--- config.mk ---
export PLATFORM = ihp-sg13g2
export DESIGN_NAME = seq_divider_flat
export DESIGN_NICKNAME = d
export VERILOG_FILES = /design/src/rtl/seq_divider_if.sv /design/src/rtl/seq_divider.sv /design/src/flat_wrapper.sv
export SDC_FILE = /design/constraint.sdc
export NUM_CORES = 1
export LEC_CHECK = 0
export BUFFER_PORTS_ARGS = -buffer_cell sg13g2_buf_2
export CAP_MARGIN = 20
export CELL_PAD_IN_SITES_DETAIL_PLACEMENT = 0
export CELL_PAD_IN_SITES_GLOBAL_PLACEMENT = 1
export CORE_ASPECT_RATIO = 1.75
export CORE_MARGIN = 25
export CORE_UTILIZATION = 46
export DETAILED_ROUTE_END_ITERATION = 10
export PLACE_DENSITY = 0.92
export SYNTH_ARGS = -nofsm -noshare
export SYNTH_HDL_FRONTEND = slang
export SYNTH_SLANG_ARGS = --single-unit
--- constraint.sdc ---
create_clock -name CLK -period 1.7 [get_ports CLK]
set_input_delay 0.17 -clock CLK [delete_from_list [all_inputs] [get_ports CLK]]
set_output_delay 0.17 -clock CLK [all_outputs]
set_load 0.005 [all_outputs]
--- src/rtl/seq_divider_if.sv ---
// Request/result bundle for the iterative divider: operands and start from the
// requester, status, quotient, remainder and flags back from the divider.
interface seq_divider_if #(
  parameter int WIDTH = 8
);
  logic             start;
  logic [WIDTH-1:0] A;
  logic [WIDTH-1:0] B;
  logic             busy;
  logic             done;
  logic [WIDTH-1:0] Q;
  logic [WIDTH-1:0] R;
  logic             zero_flag;
  logic             div_zero_flag;
  logic             over_flow_flag;

  modport master (
    output start, A, B,
    input  busy, done, Q, R, zero_flag, div_zero_flag, over_flow_flag
  );

  modport slave (
    input  start, A, B,
    output busy, done, Q, R, zero_flag, div_zero_flag, over_flow_flag
  );
endinterface

--- src/rtl/seq_divider.sv ---
// Restoring shift/subtract divider, one quotient bit per clock.
// Define DIV_SIGNED_EN for two's-complement operands; default is unsigned.
module seq_divider #(
  parameter int WIDTH = 8
) (
  input  logic         CLK,
  input  logic         RST,
  seq_divider_if.slave bus
);

  localparam int CNT_W = $clog2(WIDTH + 1);

  typedef enum logic [1:0] {
    IDLE = 2'd0,
    CALC = 2'd1,
    DONE = 2'd2
  } state_t;

  state_t           state_r;
  state_t           state_nxt_s;
  logic             accept_s;
  logic             last_s;
  logic             div0_s;

  logic [WIDTH-1:0] dvd_r;
  logic [WIDTH-1:0] dvs_r;
  logic [WIDTH-1:0] rem_r;
  logic [WIDTH-1:0] quo_r;
  logic [CNT_W-1:0] count_r;

  logic [WIDTH-1:0] mag_a_s;
  logic [WIDTH-1:0] mag_b_s;
  logic [WIDTH:0]   shift_s;
  logic [WIDTH+1:0] diff_s;
  logic             ge_s;
  logic [WIDTH-1:0] rem_step_s;
  logic [WIDTH-1:0] quo_step_s;
  logic [WIDTH-1:0] fin_q_s;
  logic [WIDTH-1:0] fin_r_s;
  logic             fin_ovf_s;

  logic             busy_r;
  logic             done_r;
  logic [WIDTH-1:0] q_r;
  logic [WIDTH-1:0] r_r;
  logic             zero_r;
  logic             dz_r;
  logic             ovf_r;

  assign div0_s = (bus.B == {WIDTH{1'b0}});

  // One trial subtraction; the extra top bit keeps the shifted-out remainder bit.
  assign shift_s    = {rem_r, dvd_r[WIDTH-1]};
  assign diff_s     = {1'b0, shift_s} - {2'b00, dvs_r};
  assign ge_s       = ~diff_s[WIDTH+1];
  assign rem_step_s = ge_s ? WIDTH'(diff_s) : WIDTH'(shift_s);
  assign quo_step_s = {quo_r[WIDTH-2:0], ge_s};

`ifdef DIV_SIGNED_EN
  localparam logic [WIDTH-1:0] MOST_NEG = {1'b1, {(WIDTH-1){1'b0}}};

  logic q_neg_r;
  logic r_neg_r;
  logic ovf_pend_r;

  function automatic logic [WIDTH-1:0] twos_neg(input logic [WIDTH-1:0] x);
    return ~x + {{(WIDTH-1){1'b0}}, 1'b1};
  endfunction

  assign mag_a_s   = bus.A[WIDTH-1] ? twos_neg(bus.A) : bus.A;
  assign mag_b_s   = bus.B[WIDTH-1] ? twos_neg(bus.B) : bus.B;
  assign fin_q_s   = q_neg_r ? twos_neg(quo_step_s) : quo_step_s;
  assign fin_r_s   = r_neg_r ? twos_neg(rem_step_s) : rem_step_s;
  assign fin_ovf_s = ovf_pend_r;

  // Operand signs captured at accept and applied when the result is stored.
  always_ff @(posedge CLK or negedge RST) begin
    if (!RST) begin
      q_neg_r    <= 1'b0;
      r_neg_r    <= 1'b0;
      ovf_pend_r <= 1'b0;
    end else if (accept_s) begin
      q_neg_r    <= bus.A[WIDTH-1] ^ bus.B[WIDTH-1];
      r_neg_r    <= bus.A[WIDTH-1];
      ovf_pend_r <= (bus.A == MOST_NEG) && (bus.B == {WIDTH{1'b1}});
    end
  end
`else
  assign mag_a_s   = bus.A;
  assign mag_b_s   = bus.B;
  assign fin_q_s   = quo_step_s;
  assign fin_r_s   = rem_step_s;
  assign fin_ovf_s = 1'b0;
`endif

  // State register.
  always_ff @(posedge CLK or negedge RST) begin
    if (!RST) begin
      state_r <= IDLE;
    end else begin
      state_r <= state_nxt_s;
    end
  end

  // Next-state decode; a zero divisor skips iteration and finishes at once.
  always_comb begin
    state_nxt_s = state_r;
    accept_s    = 1'b0;
    last_s      = 1'b0;
    case (state_r)
      IDLE, DONE: begin
        if (bus.start) begin
          accept_s    = 1'b1;
          state_nxt_s = div0_s ? DONE : CALC;
        end else begin
          state_nxt_s = IDLE;
        end
      end
      CALC: begin
        if (count_r == CNT_W'(1)) begin
          last_s      = 1'b1;
          state_nxt_s = DONE;
        end else begin
          state_nxt_s = CALC;
        end
      end
      default: begin
        state_nxt_s = IDLE;
      end
    endcase
  end

  // Iteration datapath: load magnitudes on accept, then shift/subtract per cycle.
  always_ff @(posedge CLK or negedge RST) begin
    if (!RST) begin
      dvd_r   <= {WIDTH{1'b0}};
      dvs_r   <= {WIDTH{1'b0}};
      rem_r   <= {WIDTH{1'b0}};
      quo_r   <= {WIDTH{1'b0}};
      count_r <= {CNT_W{1'b0}};
    end else if (accept_s) begin
      dvd_r   <= mag_a_s;
      dvs_r   <= mag_b_s;
      rem_r   <= {WIDTH{1'b0}};
      quo_r   <= {WIDTH{1'b0}};
      count_r <= CNT_W'(WIDTH);
    end else if (state_r == CALC) begin
      dvd_r   <= {dvd_r[WIDTH-2:0], 1'b0};
      rem_r   <= rem_step_s;
      quo_r   <= quo_step_s;
      count_r <= count_r - CNT_W'(1);
    end
  end

  // Result and status registers; the last iteration feeds the outputs directly.
  always_ff @(posedge CLK or negedge RST) begin
    if (!RST) begin
      busy_r <= 1'b0;
      done_r <= 1'b0;
      q_r    <= {WIDTH{1'b0}};
      r_r    <= {WIDTH{1'b0}};
      zero_r <= 1'b1;
      dz_r   <= 1'b0;
      ovf_r  <= 1'b0;
    end else begin
      busy_r <= (state_nxt_s == CALC);
      done_r <= (state_nxt_s == DONE);
      if (accept_s && div0_s) begin
        q_r    <= {WIDTH{1'b1}};
        r_r    <= bus.A;
        zero_r <= 1'b0;
        dz_r   <= 1'b1;
        ovf_r  <= 1'b0;
      end else if (last_s) begin
        q_r    <= fin_q_s;
        r_r    <= fin_r_s;
        zero_r <= (fin_q_s == {WIDTH{1'b0}});
        dz_r   <= 1'b0;
        ovf_r  <= fin_ovf_s;
      end
    end
  end

  assign bus.busy           = busy_r;
  assign bus.done           = done_r;
  assign bus.Q              = q_r;
  assign bus.R              = r_r;
  assign bus.zero_flag      = zero_r;
  assign bus.div_zero_flag  = dz_r;
  assign bus.over_flow_flag = ovf_r;

endmodule
--- src/flat_wrapper.sv ---
// flat-port wrapper written by rule: the top's interface ports become plain ports
module seq_divider_flat 
#(
  parameter int WIDTH = 8
)
  (CLK, RST, bus_start, bus_A, bus_B, bus_busy, bus_done, bus_Q, bus_R, bus_zero_flag, bus_div_zero_flag, bus_over_flow_flag);
  seq_divider_if #(.WIDTH(WIDTH)) bus_i ();
  input  logic CLK;
  input  logic RST;
  input wire logic [$bits(bus_i.start)-1:0] bus_start;
  input wire logic [$bits(bus_i.A)-1:0] bus_A;
  input wire logic [$bits(bus_i.B)-1:0] bus_B;
  output wire logic [$bits(bus_i.busy)-1:0] bus_busy;
  output wire logic [$bits(bus_i.done)-1:0] bus_done;
  output wire logic [$bits(bus_i.Q)-1:0] bus_Q;
  output wire logic [$bits(bus_i.R)-1:0] bus_R;
  output wire logic [$bits(bus_i.zero_flag)-1:0] bus_zero_flag;
  output wire logic [$bits(bus_i.div_zero_flag)-1:0] bus_div_zero_flag;
  output wire logic [$bits(bus_i.over_flow_flag)-1:0] bus_over_flow_flag;
  assign bus_i.start = bus_start;
  assign bus_i.A = bus_A;
  assign bus_i.B = bus_B;
  assign bus_busy = bus_i.busy;
  assign bus_done = bus_i.done;
  assign bus_Q = bus_i.Q;
  assign bus_R = bus_i.R;
  assign bus_zero_flag = bus_i.zero_flag;
  assign bus_div_zero_flag = bus_i.div_zero_flag;
  assign bus_over_flow_flag = bus_i.over_flow_flag;
  seq_divider #(.WIDTH(WIDTH)) u_core (.CLK(CLK), .RST(RST), .bus(bus_i));
endmodule
; ---- Word level (Yosys, flattened, before mapping)
; Index checks and enable logic that the tools add are counted.
[word_totals]
rom_bits = 0
out_inout_bits = 21
register_bits = 58
ramBits = 0
in_bits = 19
latch_bits = 0
n_memories = 0
[op_classes]
n_mul = 0
n_div = 0
eq_ne = 5
n_bitwise = 1
n_addsub = 2
reduce_logical = 7
n_mux = 26
magnitude_cmp = 0
n_shift = 0
[op_table]
columns = op, n
row1 = 2-to-1 mux 8 bit, 9
row2 = zero test 8 bit, 2
row3 = 2-to-1 mux 7 bit, 2
row4 = subtractor 9 x 8 -> 10 bit, 1
row5 = 2-to-1 mux 1 bit, 9
row6 = 2-to-1 mux 4 bit, 2
row7 = 2-to-1 mux 2 bit, 3
row8 = equality test 2 x 1 -> 1 bit (second input constant), 2
row9 = equality test 2 bit (second input constant), 2
row10 = equality test 4 x 1 -> 1 bit (second input constant), 1
row11 = one-hot mux 2 bit (2 select lines), 1
row12 = nonzero test 2 bit, 2
row13 = subtractor 4 x 1 -> 4 bit (second input constant), 1
row14 = zero test 2 bit, 1
row15 = OR reduction 2 bit, 1
row16 = logical AND 1 bit, 1
row17 = NOT 1 bit, 1

; ---- Logic depth before layout (Yosys ltp)
; Gate-level depths: netlist (run 1).
[logic_depth]
word_depth = 5
depth_mapped = 9
mapped_depth_nobuf = 7

; ---- Worst setup path after synthesis (run 1)
; No wires, ideal clock.
[synth_timing]
path_type = register to register
startpoint = reg u_core.dvd_r[7]
endpoint = reg u_core.r_r[6] (netlist: u_core.bus.R[6])
setup_slack_ns = 0.354
period_less_slack_ns = 1.346
setup_ns = 0.124
arrival_time_ns = 1.222
stages_incl_launch_ff = 8
cell_sequence = dfrbpq_1 > nand2b_1 > a221oi_1 > nor3_2 > a221oi_1 > buf_8 > nor4_1 > or4_1
[synth_between]
elab_chain_len = 4
[synth_lines]
columns = element, line_no
row1 = "start, declared", seq_divider.sv:25  ; logic [WIDTH-1:0] dvd_r;
row2 = "start signal, assigned", seq_divider.sv:136  ; dvd_r <= {WIDTH{1'b0}};
row3 = "start signal, assigned", seq_divider.sv:142  ; dvd_r <= mag_a_s;
row4 = "start signal, assigned", seq_divider.sv:148  ; dvd_r <= {dvd_r[WIDTH-2:0], 1'b0};
row5 = subtractor 9 x 8 -> 10 bit, seq_divider.sv:54  ; assign diff_s = {1'b0, shift_s} - {2'b00, dvs_r};
row6 = 2-to-1 mux 8 bit, seq_divider.sv:56  ; assign rem_step_s = ge_s ? WIDTH'(diff_s) : WIDTH'(shift_s);
row7 = 2-to-1 mux 8 bit, seq_divider.sv:174  ; end else if (last_s) begin
row8 = 2-to-1 mux 8 bit, seq_divider.sv:168  ; if (accept_s && div0_s) begin
row9 = "end signal, assigned", seq_divider.sv:161  ; r_r <= {WIDTH{1'b0}};
row10 = "end signal, assigned", seq_divider.sv:170  ; r_r <= bus.A;
row11 = "end signal, assigned", seq_divider.sv:176  ; r_r <= fin_r_s;
row12 = "end, declared", seq_divider.sv:45  ; logic [WIDTH-1:0] r_r;
; No other way between the ends. The select of a mux whose other input is x is not followed.
; A chain may end at the register's enable or synchronous reset.

; ---- Worst setup path after layout (run 1)
[layout_timing]
startpoint = reg u_core.dvs_r[0]
endpoint = reg u_core.r_r[6] (netlist: u_core.bus.R[6])
[layout_between]
elab_chain_len = 4
[layout_lines]
columns = element, line_no
row1 = "start, declared", seq_divider.sv:26  ; logic [WIDTH-1:0] dvs_r;
row2 = "start signal, assigned", seq_divider.sv:137  ; dvs_r <= {WIDTH{1'b0}};
row3 = "start signal, assigned", seq_divider.sv:143  ; dvs_r <= mag_b_s;
row4 = subtractor 9 x 8 -> 10 bit, seq_divider.sv:54
row5 = 2-to-1 mux 8 bit, seq_divider.sv:56
row6 = 2-to-1 mux 8 bit, seq_divider.sv:174
row7 = 2-to-1 mux 8 bit, seq_divider.sv:168
; No other way between the ends. The select of a mux whose other input is x is not followed.

==> metrics.cfg, run 1 <==
[clocking]
path_clk_slew_ps = 30
cts_tree = done
clock_sinks = 55
post_cts_resized = 0
cts_max_path_buffers = 2
postCtsHoldBufs = 0
clk_latency_ps = 180
cts-root-buf = buf_8
htreeDepth = 3
cts_made_buffers = 9
cts_setup_buffers = 0

[logic_synthesis]
ys_seq_elements = 55
syn_area_sq_mm = 0.005289
synth_ff_type = dfrbpq_1
mappedNetlistNets = 344
synthCells = 325
synth_area_per_cell_sq_um = 16.27
ys_seq_area_share_pct = 50.95
synth_cell_types = 35
yosysWarnings = 1

[die]
initial_core_util_pct = 47.18
die_w_microns = 131.1
die_h_microns = 191.9
rows = 37
die_area_sq_mm = 0.02514
taps = 0
core_area_sq_mm = 0.01121
io_pins = 40

[power]
finalPower_w = 0.005834
power.share.clock_pct = 12.0
ir_worst_vdd_mv = 7.179
powerDensity_mw_per_mm2 = 978.3
p_switching_w = 0.001880
seqPwrFrac_pct = 49.8
pwr-share-comb_pct = 38.2
p_leak_nw = 354.4
p_int_w = 0.003954
switching_share_pct = 32.23

[worst_setup_path]
cp_max_fo = 6
crit_arrival_ps = 1590
worstPathRequired_ps = 1760
critPathCaptureType = flop
cp-start-kind = flop
critical_path_class = reg -> reg

[status]
status = finished clean

[route]
drtIter0Drc = 210
wl_mm = 10.81
avgRoutedWirePerCell_microns = 27.43
vias_per_cell = 6.563
drtPass1Iterations = 4
ant_nets = 0
vias = 2586
drc_errors = 0

[sta]
max-slew-margin-rel_pct = 80.33
rsz0062_at_grt = no
setup_viol = 0
hold_viol = 0
period_minus_slack_ps = 1534
fin_tns_setup_ps = 0
drv_fanout = 0
post-route-period-util_pct = 90.25
drv_slew = 0
worst-slew-pin-transition_ps = 493.3
skew_ps = 2.143
fin_ws_ps = 165.8
max_freq_mhz = 651.8

[global_routing]
antenna_found_initial = 0
grt_overflow = 0
grt_use_total_pct = 6.064
grt_pass1_vias = 2562
grt_pass1_wl_mm = 16.96
grt_max_degree = 9

[finish]
multi_input_area_sq_mm = 0.002259
register_area_sq_mm = 0.002694
antennaDiodeCount = 0
fin_util_pct = 53.20
fin_nets = 414
drive_gt1_share_pct = 15.48
syn_to_final_growth_pct = 12.76
fill_cells = 654

[placement]
dpl.hpwl_mm = 8.634
place_congestion = 0.4749
dpl_worst_slack_ps = 86.37
io_buffer_count = 38

[flow_run]
maxCapViolCount = 0

[min_path]
hold_class = in -> reg

## cell usage in the layout (no fill, tap or decap), types with 8 or more instances in the layout
cell / count
xnor2_1: 10
and2_1: 10
dfrbpq_1: 55
nor4_1: 10
a21oi_1: 17
nand2_1: 31
nor2b_1: 8
buf_8: 9
nor2_1: 12
buf_1: 32
a22oi_1: 14
inv_1: 31
o21ai_1: 44
buf_2: 43
## cell usage after synthesis, drive strengths merged, types with 2 or more instances
library cell | instances | area share, %
nand2b | 7 | 1.2
and3 | 5 | 1.2
mux2 | 5 | 1.7
inv | 30 | 3.1
nand2 | 31 | 4.3
buf | 16 | 3.1
nor2 | 15 | 2.3
nand3 | 7 | 1.2
a22oi | 14 | 2.9
nor2b | 11 | 2.1
a21o | 7 | 1.7
and2 | 10 | 1.7
xnor2 | 10 | 2.7
or4 | 2 | 0.55
dfrbpq | 55 | 51
nor4 | 11 | 2.5
xor2 | 2 | 0.55
o21ai | 44 | 7.5
a221oi | 6 | 1.6
nand4 | 4 | 0.82
a21oi | 18 | 3.2
nor3 | 7 | 1.3
nand3b | 4 | 0.96
## layout make-up
cell class                 count  share of cell area [%]
sequential                    55                   45.18
multi-input combinational    223                   37.88
timing repair buffer          75                   10.44
clock buffer                   9                   3.559
inverter                      30                   2.738
tie                            1                  0.1217
clock inverter                 1                 0.09127
## per-layer routing
metal,routed length [microns],global-route usage (%),vias up
Metal3,3794,6.940,89
Metal1,-,-,1313
Metal5,0,0,-
Metal2,6525,18.72,1184
Metal4,489,0.1287,0
## logic make-up after synthesis
| logic type | after synthesis | synth area share [%] |
|---|---|---|
| flip-flops | 55 | 50.95 |
| AO/OA/AOI/OAI | 89 | 16.94 |
| other | 1 | 0.1372 |
| XOR/XNOR | 12 | 3.294 |
| AND/OR/NAND/NOR | 117 | 20.76 |
| multiplexers | 5 | 1.715 |
| buffers and inverters | 46 | 6.210 |
## state kept, by name, summed over array words and instances, names as in the netlist
signal                    count
u_core.state_r                1
u_core.bus.div_zero_flag      1
u_core.rem_r                  8
u_core.count_r                4
u_core.bus.zero_flag          1
u_core.bus.Q                  8
u_core.dvd_r                  8
u_core.quo_r                  7
u_core.dvs_r                  8
u_core.bus.R                  8
u_core.bus.done               1
## power groups by stage
stage / clock network [W] / logic, W / registers [W]
final: 0.000700 / 0.00223 / 0.00290
after CTS: 0.000711 / 0.00218 / 0.00290
after detailed placement: 0 / 0.00217 / 0.00292
after global placement: 0 / 0.00211 / 0.00290
after global routing: 0.000755 / 0.00249 / 0.00296
after floorplan: 0 / 0.00162 / 0.00283
## worst paths after layout
kind	end	start	cells past startpoint	slack, ps
max in group asynchronous	u_core.bus.Q[2]$_DFFE_PN0P_	RST	3	950
min in group asynchronous	u_core.rem_r[3]$_DFFE_PN0P_	RST	1	250
max reg2reg	u_core.bus.R[6]$_DFFE_PN0P_	u_core.dvs_r[0]$_DFFE_PN0P_	8	170
min reg2reg	u_core.bus.Q[0]$_DFFE_PN0P_	u_core.bus.Q[0]$_DFFE_PN0P_	2	290
min	u_core.dvs_r[2]$_DFFE_PN0P_	bus_B[2]	3	160
max	u_core.bus.R[6]$_DFFE_PN0P_	u_core.dvs_r[0]$_DFFE_PN0P_	8	170
## through the flow
step / instance area [sq um] / hold slack [ps] / std cells
finish: 5964 / 163.8 / 394
global route: 5964 / 140.3 / 394
CTS: 5940 / 151.5 / 391
detailed placement: 5723 / 285.0 / 381
global placement: 5723 / 275.2 / 381
floorplan: 5289 / 265.6 / 325
## critical path, stage by stage (launching register included)
cell	delay, ps
dfrbpq_1	220
nor2b_2	190
and3_1	170
nor3_2	60
a221oi_1	230
buf_2	150
buf_1	120
nor4_1	70
or4_1	200
Note: power is estimated with default switching activity, not from simulation.
==> run 2: changes to the inputs <==
- GPL_TIMING_DRIVEN: unset -> 0
==> metrics.cfg, run 2 (synthesized netlist as in run 1, its figures left out) <==
[power]
p_int_w = 0.004058  ; +2.6%
ir_worst_vdd_mv = 11.78  ; +64%
p_leak_nw = 350.0  ; -1.2%
power.share.clock_pct = 11.6  ; -0.4 points
seqPwrFrac_pct = 48.3  ; -1.5 points
pwr-share-comb_pct = 40.1  ; +1.9 points
p_switching_w = 0.001949  ; +3.7%
switching_share_pct = 32.44  ; +0.22 points
powerDensity_mw_per_mm2 = 988.4  ; +1.0%

[sta]
period_minus_slack_ps = 1594  ; +59.52 ps
max-slew-margin-rel_pct = 87.74  ; +7.4 points
rsz0062_at_grt = no
worst-slew-pin-transition_ps = 307.3  ; -186.0 ps
post-route-period-util_pct = 93.75  ; +3.5 points
skew_ps = 3.720  ; +1.577 ps
whs_ps = 164.7  ; +0.8690 ps
hold_viol = 0  ; unchanged
drv_fanout = 0  ; unchanged
setup_viol = 0  ; unchanged
max_freq_mhz = 627.5  ; -3.7%
drv_slew = 0  ; unchanged

[worst_setup_path]
max_stage_delay_ps = 290  ; +60 ps
critPathCaptureType = flop
crit_path_frequent_cell = buf_1
crit_arrival_ps = 1630  ; +40 ps
cp-start-kind = input pin
worstPathRequired_ps = 1730  ; -30 ps
slowest_stage = nor4_1
critical_path_class = in -> reg
worstPathCellList = buf_2 -> nor4_1 -> nand2_1 -> nor2_1 -> buf_1 -> buf_1 -> buf_1 -> o21ai_1 -> o21ai_1
cp_max_fo = 8  ; +2

[clocking]
cts-root-buf = buf_8
clock_sinks = 55  ; unchanged
htreeDepth = 3  ; unchanged
cts_max_path_buffers = 2  ; unchanged
path_clk_slew_ps = 30  ; about the same
cts_made_buffers = 9  ; unchanged
clk_latency_ps = 180  ; about the same
postCtsHoldBufs = 0  ; unchanged
cts_tree = done

[global_routing]
grt_max_degree = 9  ; unchanged
grt_use_total_pct = 6.586  ; +0.52 points
grt_overflow = 0  ; unchanged
grt_pass1_wl_mm = 18.37  ; +8.4%
antenna_found_initial = 0  ; unchanged
grt_pass1_vias = 2610  ; +1.9%

[finish]
register_area_sq_mm = 0.002694  ; unchanged
syn_to_final_growth_pct = 14.92
multi_input_area_sq_mm = 0.002270  ; +0.48%
fin_util_pct = 54.22  ; +1.0 points
antennaDiodeCount = 0  ; unchanged
final_cell_mix = 55 x dfrbpq_1, 44 x o21ai_1, 42 x buf_2, 35 x buf_1
drive_gt1_share_pct = 16.46  ; +0.98 points
fill_cells = 643  ; -1.7%
layout_commonest_cell = dfrbpq_1
fin_nets = 421  ; +1.7%

[route]
drc_errors = 0  ; unchanged
drtPass1Iterations = 4  ; unchanged
drtIter0Drc = 183  ; -13%
avgRoutedWirePerCell_microns = 29.43  ; +7.3%
ant_nets = 0  ; unchanged
vias = 2684  ; +3.8%
vias_per_cell = 6.693  ; +2.0%
wl_mm = 11.80  ; +9.2%

[placement]
dpl.hpwl_mm = 9.590  ; +11%
place_congestion = 0.4795  ; +0.97%
io_buffer_count = 38  ; unchanged

[die]
taps = 0  ; unchanged
core_area_sq_mm = 0.01121  ; unchanged
rows = 37  ; unchanged
die_w_microns = 131.1  ; unchanged
die_h_microns = 191.9  ; unchanged
initial_core_util_pct = 47.18  ; unchanged
io_pins = 40  ; unchanged
die_area_sq_mm = 0.02514  ; unchanged

[status]
status = finished clean

[min_path]
hold_class = in -> reg

[flow_run]
maxCapViolCount = 0  ; unchanged

[run 2: path summary, 6_finish.rpt]
check | startpoint | to | slack [ps] | cells after the start
max in group asynchronous | RST | u_core.bus.R[1]$_DFFE_PN0P_ | 810 | 4
max | bus_B[2] | u_core.bus.Q[2]$_DFFE_PN0P_ | 110 | 9
min in group asynchronous | RST | u_core.rem_r[1]$_DFFE_PN0P_ | 320 | 2
min | bus_B[2] | u_core.dvs_r[2]$_DFFE_PN0P_ | 160 | 3
min reg2reg | u_core.bus.Q[0]$_DFFE_PN0P_ | u_core.bus.Q[0]$_DFFE_PN0P_ | 290 | 2
max reg2reg | u_core.dvs_r[7]$_DFFE_PN0P_ | u_core.bus.R[6]$_DFFE_PN0P_ | 120 | 11
[run 2: critical path: cells and delay by family]
family / cells / cell delay, ps
AO/OA/AOI/OAI: 2 / 180
buffers and inverters: 4 / 660
AND/OR/NAND/NOR: 3 / 620
[run 2: routing by layer]
| layer | wire [microns] | track usage, % | vias to the layer above |
|---|---|---|---|
| Metal4 | 865 | 0.1839 | 0 |
| Metal5 | 0 | 0 | - |
| Metal3 | 4256 | 8.041 | 117 |
| Metal1 | - | - | 1330 |
| Metal2 | 6679 | 19.62 | 1237 |
[run 2: what timing repair did]
item	CTS	global route
hold endpoints to repair	0	0
pin swaps	1	1
setup buffers	2	0
gates resized for setup	1	4
endpoints found under the setup margin	12	14
[run 2: cell type report]
type                    count  share of cell area [%]
clock inverters             1                 0.08955
clock buffers               9                   3.493
tie cells                   1                  0.1194
inverters                  30                   2.687
multi-input cells         223                   37.34
flip-flops and latches     55                   44.33
plain buffers              16                   2.716
repair buffers             66                   9.224
[run 2: power by group through the flow]
stage               registers, W  logic, W  clock network, W
floorplan                0.00283   0.00162                 0
global placement         0.00289   0.00218                 0
detailed placement       0.00291   0.00232                 0
CTS                      0.00289   0.00238          0.000707
global route             0.00295   0.00267          0.000757
finish                   0.00290   0.00241          0.000698
[run 2: metrics by stage]
stage / instances / worst slack [ps] / setup TNS [ps] / instance area [sq um] / power [W]
2_1_floorplan: 325 / 354.4 / 0 / 5289 / 0.004453
3_3_place_gp: 363 / 28.11 / 0 / 5634 / 0.005077
3_5_place_dp: 389 / -261.3 / -2993 / 5822 / 0.005231
4_1_cts: 401 / 22.97 / 0 / 6058 / 0.005979
5_1_grt: 401 / 2.969 / 0 / 6078 / 0.006379
6_report: 401 / 106.3 / 0 / 6078 / 0.006008
==> run 3: changes to the inputs <==
- PLACE_DENSITY: 0.92 -> 0.85
==> metrics.cfg, run 3 (synthesized netlist as in run 1, its figures left out) <==
[status]
status = finished clean

[global_routing]
grt_pass1_vias = 2613  ; +0.11%
grt_pass1_wl_mm = 18.39  ; about the same
grt_max_degree = 9  ; unchanged
antenna_found_initial = 0  ; unchanged
grt_use_total_pct = 6.646  ; +0.060 points
grt_overflow = 0  ; unchanged

[sta]
max-slew-margin-rel_pct = 87.90  ; +0.15 points
post-route-period-util_pct = 94.52  ; +0.77 points
drv_slew = 0  ; unchanged
drv_fanout = 0  ; unchanged
worst-slew-pin-transition_ps = 303.5  ; -3.876 ps
max_freq_mhz = 622.3  ; -0.82%
hold_viol = 0  ; unchanged
fin_tns_setup_ps = 0  ; unchanged
whs_ps = 166.2  ; +1.497 ps
skew_ps = 3.569  ; -0.1507 ps
period_minus_slack_ps = 1607  ; +13.15 ps
setup_viol = 0  ; unchanged

[placement]
place_congestion = 0.4944  ; +3.1%
place_inst = 390  ; +0.26%
io_buffer_count = 38  ; unchanged
dpl.hpwl_mm = 9.726  ; +1.4%

[route]
drtPass1Iterations = 4  ; unchanged
drc_errors = 0  ; unchanged
wl_mm = 11.94  ; +1.2%
vias = 2651  ; -1.2%
avgRoutedWirePerCell_microns = 29.70  ; +0.93%
vias_per_cell = 6.595  ; -1.5%
ant_nets = 0  ; unchanged
drtIter0Drc = 206  ; +13%

[power]
powerDensity_mw_per_mm2 = 991.7  ; +0.33%
power.share.clock_pct = 11.3  ; -0.3 points
ir_worst_vdd_mv = 9.604  ; -18%
p_leak_nw = 346.5  ; -1.0%
pwr-share-comb_pct = 41.0  ; +0.9 points
seqPwrFrac_pct = 47.7  ; -0.6 points
switching_share_pct = 32.44  ; about the same
p_switching_w = 0.001968  ; +0.97%
p_int_w = 0.004099  ; +1.0%

[clocking]
cts_max_path_buffers = 2  ; unchanged
htreeDepth = 3  ; unchanged
clock_sinks = 55  ; unchanged
cts_made_buffers = 9  ; unchanged
clk_latency_ps = 180  ; about the same
cts_tree = done
postCtsHoldBufs = 0  ; unchanged
path_clk_slew_ps = 30  ; about the same
cts-root-buf = buf_8

[die]
die_h_microns = 191.9  ; unchanged
initial_core_util_pct = 47.18  ; unchanged
rows = 37  ; unchanged
taps = 0  ; unchanged
io_pins = 40  ; unchanged
die_w_microns = 131.1  ; unchanged
core_area_sq_mm = 0.01121  ; unchanged
die_area_sq_mm = 0.02514  ; unchanged

[worst_setup_path]
cp_max_fo = 8  ; unchanged
worstPathCellList = buf_2 -> nor4_1 -> nand2_1 -> nor2_1 -> buf_1 -> buf_1 -> buf_1 -> a22oi_1 -> o21ai_1
critPathCaptureType = flop
cp-startpoint = bus_B[2]
critPathTopFamily = buffers and inverters
slowest_stage = nor4_1
crit_path_frequent_cell = buf_1
path_buf_inv = 4  ; unchanged
worstPathRequired_ps = 1750  ; +20 ps
cp-start-kind = input pin
r2r-start = u_core.dvs_r[7]$_DFFE_PN0P_
crit_arrival_ps = 1650  ; +20 ps
critical_path_class = in -> reg
max_stage_delay_ps = 290  ; about the same

[finish]
final_cell_mix = 55 x dfrbpq_1, 44 x o21ai_1, 41 x buf_2, 36 x buf_1
stdcell_count = 402  ; +0.25%
syn_to_final_growth_pct = 15.68
layout_commonest_cell = dfrbpq_1
drive_gt1_share_pct = 16.92  ; +0.46 points
fin_nets = 422  ; +0.24%
antennaDiodeCount = 0  ; unchanged

[flow_run]
maxCapViolCount = 0  ; unchanged

[min_path]
hold_start = bus_A[4]
hold_class = in -> reg

run 3: changes by cell type in the layout (fill, tap and decap cells not counted), sizes merged:
cell,change
buf,+1
run 3: layout make-up:
class	count	area [sq um]
clock inverter	1	5.443
inverter	30	163.3
clock buffer	9	212.3
timing repair buffer	67	582.4
fill	650	5093
sequential	55	2694
tie	1	7.258
multi-input combinational	223	2288
buffer	16	165.1
run 3: metal layers:
| metal | track usage (%) | routed length (microns) | part of all wire (%) | up-vias |
|---|---|---|---|---|
| Metal1 | - | - | - | 1333 |
| Metal2 | 19.18 | 6548 | 55 | 1216 |
| Metal3 | 8.389 | 4467 | 37 | 102 |
| Metal4 | 0.4413 | 924 | 7.7 | 0 |
| Metal5 | 0 | 0 | 0 | - |
run 3: tightest hold or removal path: stages:
cell and delay, ps:
buf_2 60, nand2_1 40, o21ai_1 40
run 3: what timing repair did:
action / 4_1_cts / 5_1_grt
pin swaps: 1 / 4
gates resized for setup: 2 / 7
setup endpoints to repair: 13 / 14
setup buffers: 2 / 0
run 3: through the flow:
step | setup slack, ps | util, % | area (sq um) | total power (W)
2_1_floorplan | 354.4 | - | 5289 | 0.004453
3_3_place_gp | -72.42 | 50.25 | 5634 | 0.005092
3_5_place_dp | -291.2 | 52.00 | 5830 | 0.005255
4_1_cts | 33.29 | 54.12 | 6067 | 0.005995
5_1_grt | -0.5735 | 54.57 | 6118 | 0.006443
6_report | 93.14 | 54.57 | 6118 | 0.006068
run 3: power by group through the flow:
stage / Combinational [W] / Sequential [W] / Clock, W
6_report: 0.00249 / 0.00289 / 0.000687
5_1_grt: 0.00275 / 0.00294 / 0.000749
4_1_cts: 0.00240 / 0.00289 / 0.000702
3_5_place_dp: 0.00235 / 0.00291 / 0
3_3_place_gp: 0.00220 / 0.00289 / 0
2_1_floorplan: 0.00162 / 0.00283 / 0
run 3: final timing paths:
check	endpoint	slack, ps	depth (start not counted)
max	u_core.bus.R[5]$_DFFE_PN0P_	90	9
min	u_core.dvd_r[4]$_DFFE_PN0P_	170	3
max reg2reg	u_core.rem_r[4]$_DFFE_PN0P_	130	11
min reg2reg	u_core.dvd_r[0]$_DFFE_PN0P_	300	2
max in group asynchronous	u_core.count_r[0]$_DFFE_PN0P_	700	5
min in group asynchronous	u_core.rem_r[1]$_DFFE_PN0P_	430	3
